===== config.mk =====
export PLATFORM = ihp-sg13g2
export DESIGN_NAME = cla_adder_32
export DESIGN_NICKNAME = d
export VERILOG_FILES = /design/src/rtl/cla_adder_32.sv
export SDC_FILE = /design/constraint.sdc
export NUM_CORES = 1
export LEC_CHECK = 0
export BUFFER_PORTS_ARGS = -buffer_cell sg13g2_buf_4
export CAP_MARGIN = 25
export CORE_AREA = 18 18 140 143
export CTS_CLUSTER_DIAMETER = 150
export DETAILED_ROUTE_END_ITERATION = 12
export DIE_AREA = 0 0 158 161
export HOLD_SLACK_MARGIN = 0.03
export PLACE_DENSITY = 0.84
export SLEW_MARGIN = 20
export SYNTH_ARGS = -nofsm -noshare
export SYNTH_HDL_FRONTEND = slang
export SYNTH_SLANG_ARGS = --single-unit

===== constraint.sdc =====
create_clock -name clock -period 2.5 [get_ports clock]
set_input_delay 0.25 -clock clock [delete_from_list [all_inputs] [get_ports clock]]
set_output_delay 0.25 -clock clock [all_outputs]
set_load 0.005 [all_outputs]

===== src/rtl/cla_adder_32.sv =====
// cla_adder_32 - 32-bit two-level carry-lookahead adder/subtractor for the ALU.
//
// Computes A + B, or A - B when ctrl_ALUopcode == 5'b00001. Result and
// signed-overflow flag are registered, giving one cycle of latency with a new
// operation accepted every cycle.
//
// Structure:
//   level 1 - four 8-bit lookahead blocks. Each block derives its internal
//             carries from its own carry-in with flattened sum-of-products
//             equations, and reports a block generate / block propagate.
//   level 2 - block carries c8/c16/c24/c32 derived from cin and the block
//             G/P terms, again flattened (no block-to-block ripple).
//
// Optional build macro:
//   CLA_CARRY_OUT_EN - adds a registered carry_out port carrying c32 (the raw
//                      carry, i.e. the inverse borrow on subtract).

module cla_adder_32 (
    input  logic        clock,
    input  logic        reset,
    input  logic [31:0] A,
    input  logic [31:0] B,
    input  logic [4:0]  ctrl_ALUopcode,
    output logic [31:0] S,
    output logic        overflow
`ifdef CLA_CARRY_OUT_EN
    ,
    output logic        carry_out
`endif
);

    localparam logic [4:0] OP_SUB = 5'b00001;

    // Internal carries c[0..7] of one 8-bit block; c[0] is the block carry-in.
    // Each c[k] is built as an independent OR of product terms
    //   c[k] = g[k-1] | p[k-1]g[k-2] | ... | p[k-1]..p[0]cin
    // so no carry depends on a previously computed carry.
    function automatic logic [7:0] block_carries(input logic [7:0] g,
                                                 input logic [7:0] p,
                                                 input logic       cin);
        logic [7:0] c;
        logic       term;
        c    = '0;
        c[0] = cin;
        for (int k = 1; k < 8; k++) begin
            term = cin;
            for (int m = 0; m < k; m++) begin
                term = term & p[m];
            end
            c[k] = term;
            for (int j = 0; j < k; j++) begin
                term = g[j];
                for (int m = j + 1; m < k; m++) begin
                    term = term & p[m];
                end
                c[k] = c[k] | term;
            end
        end
        return c;
    endfunction

    // Block generate: the block produces a carry out regardless of its carry-in.
    function automatic logic block_generate(input logic [7:0] g,
                                            input logic [7:0] p);
        logic gen;
        logic term;
        gen = 1'b0;
        for (int j = 0; j < 8; j++) begin
            term = g[j];
            for (int m = j + 1; m < 8; m++) begin
                term = term & p[m];
            end
            gen = gen | term;
        end
        return gen;
    endfunction

    logic        sub_op;
    logic [31:0] b_eff;
    logic        cin;
    logic [31:0] g;
    logic [31:0] p;
    logic [3:0]  blk_g;
    logic [3:0]  blk_p;
    logic        c8;
    logic        c16;
    logic        c24;
    logic        c32;
    logic [31:0] carry;
    logic [31:0] sum;
    logic        ovf_next;

    // Operand conditioning: subtract is A + ~B + 1.
    always_comb begin
        sub_op = (ctrl_ALUopcode == OP_SUB);
        b_eff  = sub_op ? ~B : B;
        cin    = sub_op;
        g      = A & b_eff;
        p      = A | b_eff;
    end

    // Level 1: block generate and propagate for each 8-bit slice.
    always_comb begin
        // NOTE: every output of a combinational block gets a default first, so
        // no path through the block can leave it unassigned and infer a latch.
        blk_g = '0;
        blk_p = '0;
        for (int b = 0; b < 4; b++) begin
            blk_g[b] = block_generate(g[b*8 +: 8], p[b*8 +: 8]);
            blk_p[b] = &p[b*8 +: 8];
        end
    end

    // Level 2: flattened block carries from cin and the block G/P terms.
    always_comb begin
        c8  = blk_g[0]
            | (blk_p[0] & cin);
        c16 = blk_g[1]
            | (blk_p[1] & blk_g[0])
            | (blk_p[1] & blk_p[0] & cin);
        c24 = blk_g[2]
            | (blk_p[2] & blk_g[1])
            | (blk_p[2] & blk_p[1] & blk_g[0])
            | (blk_p[2] & blk_p[1] & blk_p[0] & cin);
        c32 = blk_g[3]
            | (blk_p[3] & blk_g[2])
            | (blk_p[3] & blk_p[2] & blk_g[1])
            | (blk_p[3] & blk_p[2] & blk_p[1] & blk_g[0])
            | (blk_p[3] & blk_p[2] & blk_p[1] & blk_p[0] & cin);
    end

    // Per-bit carries inside each block, seeded by that block's carry-in.
    always_comb begin
        carry[7:0]   = block_carries(g[7:0],   p[7:0],   cin);
        carry[15:8]  = block_carries(g[15:8],  p[15:8],  c8);
        carry[23:16] = block_carries(g[23:16], p[23:16], c16);
        carry[31:24] = block_carries(g[31:24], p[31:24], c24);
    end

    // Sum bits and signed overflow (carry into the sign bit differs from
    // carry out of it).
    always_comb begin
        sum      = A ^ b_eff ^ carry;
        ovf_next = carry[31] ^ c32;
    end

    // Output register; synchronous reset wins over any new operation.
    always_ff @(posedge clock) begin
        // NOTE: state is updated with non-blocking assignments so every
        // register samples pre-edge values, independent of statement order.
        if (reset) begin
            S        <= '0;
            overflow <= 1'b0;
        end else begin
            S        <= sum;
            overflow <= ovf_next;
        end
    end

`ifdef CLA_CARRY_OUT_EN
    // Registered raw carry out of bit 31, aligned with S.
    always_ff @(posedge clock) begin
        if (reset) begin
            carry_out <= 1'b0;
        end else begin
            carry_out <= c32;
        end
    end
`endif

endmodule


==> Word level (Yosys, flattened, before mapping) <==
Index checks and enable logic that the tools add are counted.
Widths: inputs -> output; s select.
{ "totals": {"register_bits": 33, "wordCells": 320} }
{ "classes": {"eq_ne": 1, "mux": 1, "bitwise": 312, "reduce_logical": 4} }
{ "ops": {"columns": ["operator", "count"], "rows": [
  ["$and 1x1->1", 156],
  ["$or 1x1->1", 150],
  ["$xor 32x32->32", 2],
  ["$and 32x32->32", 1],
  ["$mux 32", 1],
  ["$not 32->32", 1],
  ["$or 32x32->32", 1],
  ["$reduce_and 8->1", 4],
  ["$eq 5x1->1 const B", 1],
  ["$xor 1x1->1", 1]
]} }

==> Logic depth before layout (Yosys ltp) <==
Gate-level depths: netlist of the first run.
{ "logic_depth": {"word_depth": 36, "depth_mapped": 18, "depth_no_buf": 12} }

==> Worst setup path after synthesis of the first run <==
Ideal clock, no wire load.
{ "synth_path": {"path_type": "in2reg", "start": "input ctrl_ALUopcode[2]", "end": "register S[23]", "setup_ns": 0.122, "arrival_ns": 2.411, "slack_ns": -0.033, "cell_stages": 18, "path_buffers": 6, "path_cell_list": "nor2_1 buf_4 nand3_1 buf_4 mux2_1 nand4_1 buf_2 a221oi_1 nand4_1 buf_2 a221oi_1 buf_2 o21ai_1 buf_4 a221oi_1 xnor2_1 a221oi_1 mux2_1"} }
{ "synth_between": {"elab_chain_len": 35, "word_cells_on_any_way": 118} }
{ "synth_lines": {"columns": ["item", "line_no", "rtl"], "rows": [
  ["from (decl)", "23", "input logic [4:0] ctrl_ALUopcode,"],
  ["$eq 5x1->1 (*)", "95", "sub_op = (ctrl_ALUopcode == OP_SUB);"],
  ["$mux 32", "96", "b_eff = sub_op ? ~B : B;"],
  ["$and 32x32->32 or $or 32x32->32 (tied branches)", "98, 99", null],
  ["$and 1x1->1 (7 in series)", "71", "term = term & p[m];"],
  ["$or 1x1->1 (7 in series)", "73", "gen = gen | term;"],
  ["$and 1x1->1", "119", "| (blk_p[1] & blk_g[0])"],
  ["$or 1x1->1", "119", null],
  ["$or 1x1->1", "120", "| (blk_p[1] & blk_p[0] & cin);"],
  ["$and 1x1->1 (7 in series)", "48", "term = term & p[m];"],
  ["$or 1x1->1 (7 in series)", "56", "c[k] = c[k] | term;"],
  ["$xor 32x32->32 (*)", "143", "sum = A ^ b_eff ^ carry;"],
  ["to (signal assigned)", "155", "S <= sum;"],
  ["to (decl)", "24", "output logic [31:0] S,"]
]} }
Every way passes the cells marked *; elsewhere a longest branch is shown, timed or not.
A chain may end at the register's enable or synchronous reset.

==> Worst setup path in the final report of the first run <==
{ "layout_path": {"start": "input ctrl_ALUopcode[1]", "end": "register S[23]"} }
The elaborated chain is that of the path after synthesis.

==> results_dict.tcl, run 1 <==
set metrics [dict create \
    cap_viol_max_count 0 \
    die_y_um 161 \
    fanout_violations 0 \
    n_tap_cell 0 \
    rows 32 \
    path_clk_slew_ns 0.04 \
    fin_crit_sh 0.914 \
    drtIter0Drc 387 \
    grtUsagemetal3 0.123 \
    ys_seq_area_frac 0.224 \
    grt_pass1_vias 4204 \
    relSlewSlack 0.881 \
    pwr_density_cell_nw_per_um2 188 \
    vias 4461 \
    crit_top_cell "a221oi_1" \
    dp_hpwl_mm 13.8 \
    place.gp.congestion 0.519 \
    track_usage 0.0867 \
    synthXorXnorAreaFrac 0.181 \
    hold_start "reset" \
    ant_nets 0 \
    final_layout_size_suffix_gt1_frac 0.161 \
    overflow 0 \
    synthMuxAreaShare 0.0302 \
    core_area_um2 14700 \
    cts_sinks 33 \
    cts_root_buffer "buf_4" \
    ys_seq_elements 33 \
    synth_top_area_cell "dfrbpq_1" \
    hold_depth 2 \
    final_util 0.620 \
    grtUsagemetal4 0.00244 \
    synth_top_area_frac 0.224 \
    wire_per_inst_um 22.2 \
    grt-busiest-layer "Metal2" \
    cellLeakagePower_nw 406 \
    cts_resized 0 \
    fin_tns_setup_ns 0 \
    nFillCells 804 \
    fin_crit_ns 2.29 \
    io_buffers 103 \
    use_metal2 0.232 \
    grt_pass1_wl_mm 26.1 \
    cts-buffers-inserted 9 \
    die_area_um2 25400 \
    worst_slew_pin_slew_ns 0.298 \
    outcome "completed" \
    setup_viol 0 \
    synthFlopType "dfrbpq_1" \
    vias_per_cell 6.03 \
    maxSlewViolCount 0 \
    synth_most_common_cell "nor2_1" \
    wirelength_mm 16.4 \
    crit_path_top_delay_cell "a221oi_1" \
    die_x_um 158 \
    syn_inst 588 \
    synth_comb_area_leader "simple AND/OR/NAND/NOR gates" \
    antenna_found_initial 0 \
    cp-start-kind "primary input" \
    initial_core_util 0.490 \
    synthTopCellsByArea "dfrbpq_1 22%, xnor2_1 16%, nor2_1 8.1%" \
    ys_warn_count 1 \
    drtPass1Iterations 5 \
    worst_path_largest_cell_delay_ns 0.23 \
    setup.worst_path.end_class "flip-flop" \
    netlist_area_um2 7200 \
    grt_max_degree 9 \
    fmax_ghz 0.437 \
    nets 806 \
    cp_cell_sequence "buf_4 > nor2_2 > nand3_1 > buf_4 > buf_1 > xnor2_1 > a22oi_1 > nand3_1 > and4_1 > a221oi_1 > o21ai_1 > a221oi_1 > xnor2_1 > a221oi_1 > mux2_1" \
    ios 104 \
    required_ns 2.62 \
    cts_tree "built" \
    synth_compound_area_frac 0.175 \
    synth.distinct_cells 30 \
    setup.worst_path.class "in2reg" \
    worstHoldPathType "in2reg" \
    min_to "S[20]" \
    syn_to_final_growth_pct 26.5 \
    path_max_fanout 6 \
    netlist_top_cells_count "80 x nor2_1, 78 x xnor2_1, 47 x o21ai_1, 44 x buf_1, 39 x a21oi_1" \
    drc 0 \
    h-tree-depth 3 \
    avgSynthCellArea_um2 12.3 \
    antenna_cells 0 \
    cp.arrival_ns 2.40 \
    cts.path.max_buffers 2 \
    hold_viol_final 0 \
    rsz0062_at_grt "false" \
    synthSimpleGateAreaFrac 0.309 \
    irDropWorstVdd_v 0.00418 \
]
power breakdown:
part / switching (mW) / internal [mW] / total [mW]
sequential: 0.0154 / 0.810 / 0.825
clock: 0.156 / 0.141 / 0.297
combinational: 0.287 / 0.307 / 0.594
total: 0.458 / 1.26 / 1.72
flip-flops by register name, summed over array words and instances, names as in the netlist:
name      cells
S            32
overflow      1
worst max path at each step:
stage | start | end | slack, ns | cells after the start
finish | ctrl_ALUopcode[1] | S[23] | 0.21 | 15
CTS | ctrl_ALUopcode[1] | S[23] | 0.21 | 14
global route | ctrl_ALUopcode[2] | overflow | 0.02 | 16
floorplan | ctrl_ALUopcode[2] | S[23] | 0.008 | 18
global placement | ctrl_ALUopcode[1] | S[23] | 0.06 | 14
detailed placement | ctrl_ALUopcode[1] | S[23] | -0.05 | 14
critical path, delay by kind of cell:
family / cells / cell delay (ns)
mux: 1 / 0.19
compound gates: 5 / 0.93
buf+inv: 3 / 0.30
simple gates: 4 / 0.46
xor+xnor: 2 / 0.26
layout by cell type, fill, tap and decap left out, drive strengths merged, types with 11 or more instances in the layout:
cell type / n
a22oi: 19
nand3: 12
mux2: 12
nor2b: 15
inv: 30
tiehi: 33
nor3: 11
nand2: 35
nand4: 18
a221oi: 13
dfrbpq: 33
xor2: 12
and2: 23
buf: 168
nor2: 81
xnor2: 78
a21oi: 39
o21ai: 47
nor4: 16
layout make-up:
class	instances	area, µm²	share of cell area
clock buffers	9	131	0.0143
clock inverters	7	38.1	0.00418
inverters	23	125	0.0137
multi-input cells	476	5020	0.551
flip-flops and latches	33	1620	0.177
tie cells	33	240	0.0263
repair buffers	159	1950	0.213
per-stage QoR:
step	power, mW	setup WS [ns]	std cells	hold slack, ns	cell area [µm²]
after floorplan	1.18	0.00813	620	0.364	7440
after global placement	1.40	0.0616	723	0.393	8930
after detailed placement	1.43	-0.0467	723	0.395	8930
after CTS	1.73	0.212	739	0.141	9100
after global routing	1.82	0.0220	740	0.132	9110
final	1.72	0.214	740	0.157	9110
what timing repair did:
action,CTS,global route
hold buffers,0,0
endpoints found under the setup margin,0,1
setup buffers,0,1
metal layers:
metal	part of all wire	wire [µm]
Metal5	0	0
Metal4	0.049	802
Metal3	0.40	6640
Metal2	0.55	9000
cell families (layout without fill, tap and decap cells):
| group | after synthesis | after routing |
|---|---|---|
| simple gates | 249 | 249 |
| compound gates | 125 | 125 |
| xor+xnor | 90 | 90 |
| buf+inv | 78 | 198 |
| flops | 33 | 33 |
| mux | 12 | 12 |
| other cells | 1 | 33 |
Note: power is estimated with default switching activity, not from simulation.
==> run 2: changes to the inputs <==
--- a/config.mk
+++ b/config.mk
@@ -13,6 +13,8 @@
 export DIE_AREA = 0 0 158 161
 export HOLD_SLACK_MARGIN = 0.03
 export PLACE_DENSITY = 0.84
+export REMOVE_ABC_BUFFERS = 1
+export SKIP_LAST_GASP = 1
 export SLEW_MARGIN = 20
 export SYNTH_ARGS = -nofsm -noshare
 export SYNTH_HDL_FRONTEND = slang
==> run 2 against run 1 <==
  * Flip-flop and latch count unchanged
  * Critical path depth did not move
  * Count of clock-buffer cells in the layout is the same
  * Sequential share of layout area is 0.43 points lower
  * Critical path type unchanged
==> results_dict.tcl, run 2 (synthesis results as in run 1) <==
set metrics [dict create \
    outcome "completed" \
    final_util 0.636 \
    finalPower_mw 1.72 \
    crit_buf_inv 3 \
    relSlewSlack 0.870 \
    worst_slew_pin_slew_ns 0.325 \
    fin_tns_setup_ns 0 \
    cts_root_buffer "buf_4" \
    track_usage 0.0872 \
    metal2Wirelength_mm 9.12 \
    ant_nets 0 \
    maxSlewViolCount 0 \
    antenna_found_initial 0 \
    hold_viol_final 0 \
    crit_top_cell "a221oi_1" \
    cts-buffers-inserted 9 \
    dp_hpwl_mm 13.7 \
    vias 4551 \
    cts_tree "built" \
    crit_end "S[23]" \
    wirelength_mm 16.5 \
    rows 32 \
    crit_path_top_delay_cell "a221oi_1" \
    grt_max_degree 9 \
    fin_crit_sh 0.961 \
    vias_per_cell 5.96 \
    setup.worst_path.end_class "flip-flop" \
    io_buffers 103 \
    critPathTopFamily "compound AO/OA/AOI/OAI gates" \
    overflow 0 \
    die_y_um 161 \
    metal4WireLength_um 979 \
    antenna_cells 0 \
    die_x_um 158 \
    cp-start-kind "primary input" \
    path_clk_slew_ns 0.04 \
    place_area_um2 9090 \
    worstHoldPathType "in2reg" \
    drtIter0Drc 367 \
    path_max_fanout 5 \
    crit_start "ctrl_ALUopcode[4]" \
    grt_pass1_vias 4244 \
    final_layout_size_suffix_gt1_frac 0.165 \
    die_area_um2 25400 \
    core_area_um2 14700 \
    cp.arrival_ns 2.51 \
    h-tree-depth 3 \
    setup.worst_path.class "in2reg" \
    wire_per_inst_um 21.6 \
    fmax_ghz 0.416 \
    rsz0062_at_grt "true" \
    ios 104 \
    cap_viol_max_count 0 \
    largestRegisters "S (32), overflow (1)" \
    drtPass1Iterations 4 \
    place_worst_setup_slack_ns -0.215 \
    final_cell_area_um2 9340 \
    irDropWorstVdd_v 0.00347 \
    cts.path.max_buffers 2 \
    whs_ns 0.254 \
    final_cell_count_no_fill 763 \
    placedCellCount 742 \
    mostFrequentLayoutCells "112 x buf_4, 79 x nor2_1, 78 x xnor2_1" \
    fin_crit_ns 2.40 \
    grt_pass1_wl_mm 26.1 \
    cts_sinks 33 \
    initial_core_util 0.490 \
    drc 0 \
    cp_cell_sequence "buf_16 > nor2_2 > nand3_1 > buf_2 > mux2_1 > nand4_1 > a221oi_1 > nand4_1 > a221oi_1 > buf_4 > o21ai_1 > a221oi_1 > xnor2_1 > a221oi_1 > mux2_1" \
    setup_viol 0 \
    cellLeakagePower_nw 394 \
    metal3_length_mm 6.35 \
    final_common_cell "buf_4" \
    fanout_violations 0 \
    pwr_density_cell_nw_per_um2 184 \
    worst_path_largest_cell_delay_ns 0.23 \
    nets 829 \
    n_tap_cell 0 \
    largest_register_ffs 32 \
    largest-register "S" \
    worstSetupPathDepth 15 \
    syn_to_final_growth_pct 29.6 \
    required_ns 2.61 \
    fin_ws_ns 0.0974 \
    place.gp.congestion 0.511 \
]
## run 2: timing repair
item	4_1_cts	5_1_grt
resized for setup	0	8
endpoints found under the hold margin	0	0
setup buffers	0	5
setup endpoints to repair	0	11
hold buffers	0	0
## run 2: worst min path at each step
stage,startpoint,endpoint,slack (ns),cells past startpoint
5_1_grt,B[0],S[0],0.23,3
6_report,B[0],S[0],0.25,3
2_1_floorplan,reset,overflow,0.30,1
3_5_place_dp,S[26],S[26],0.47,1
4_1_cts,B[0],S[0],0.24,3
3_3_place_gp,B[0],S[0],0.45,3
## run 2: tightest hold or removal path, delay by kind of cell
family | cells | cell delay (ns)
xor+xnor | 1 | 0.08
buf+inv | 1 | 0.08
simple gates | 1 | 0.03
## run 2: final cells by class
cell class / instances / area, µm²
multi-input combinational: 476 / 5020
fill: 786 / 5350
timing repair buffer: 182 / 2170
clock buffer: 9 / 131
inverter: 23 / 125
sequential: 33 / 1620
tie: 33 / 240
clock inverter: 7 / 38.1
## run 2: routing by layer
metal	track usage	share of wire
Metal5	0	0.0022
Metal4	0.00419	0.059
Metal3	0.116	0.39
Metal2	0.242	0.55
## run 2: power breakdown
part           internal, mW  switching (mW)  total [mW]
clock                 0.140           0.141       0.281
combinational         0.321           0.294       0.615
sequential            0.811          0.0147       0.825
total                  1.27           0.449        1.72
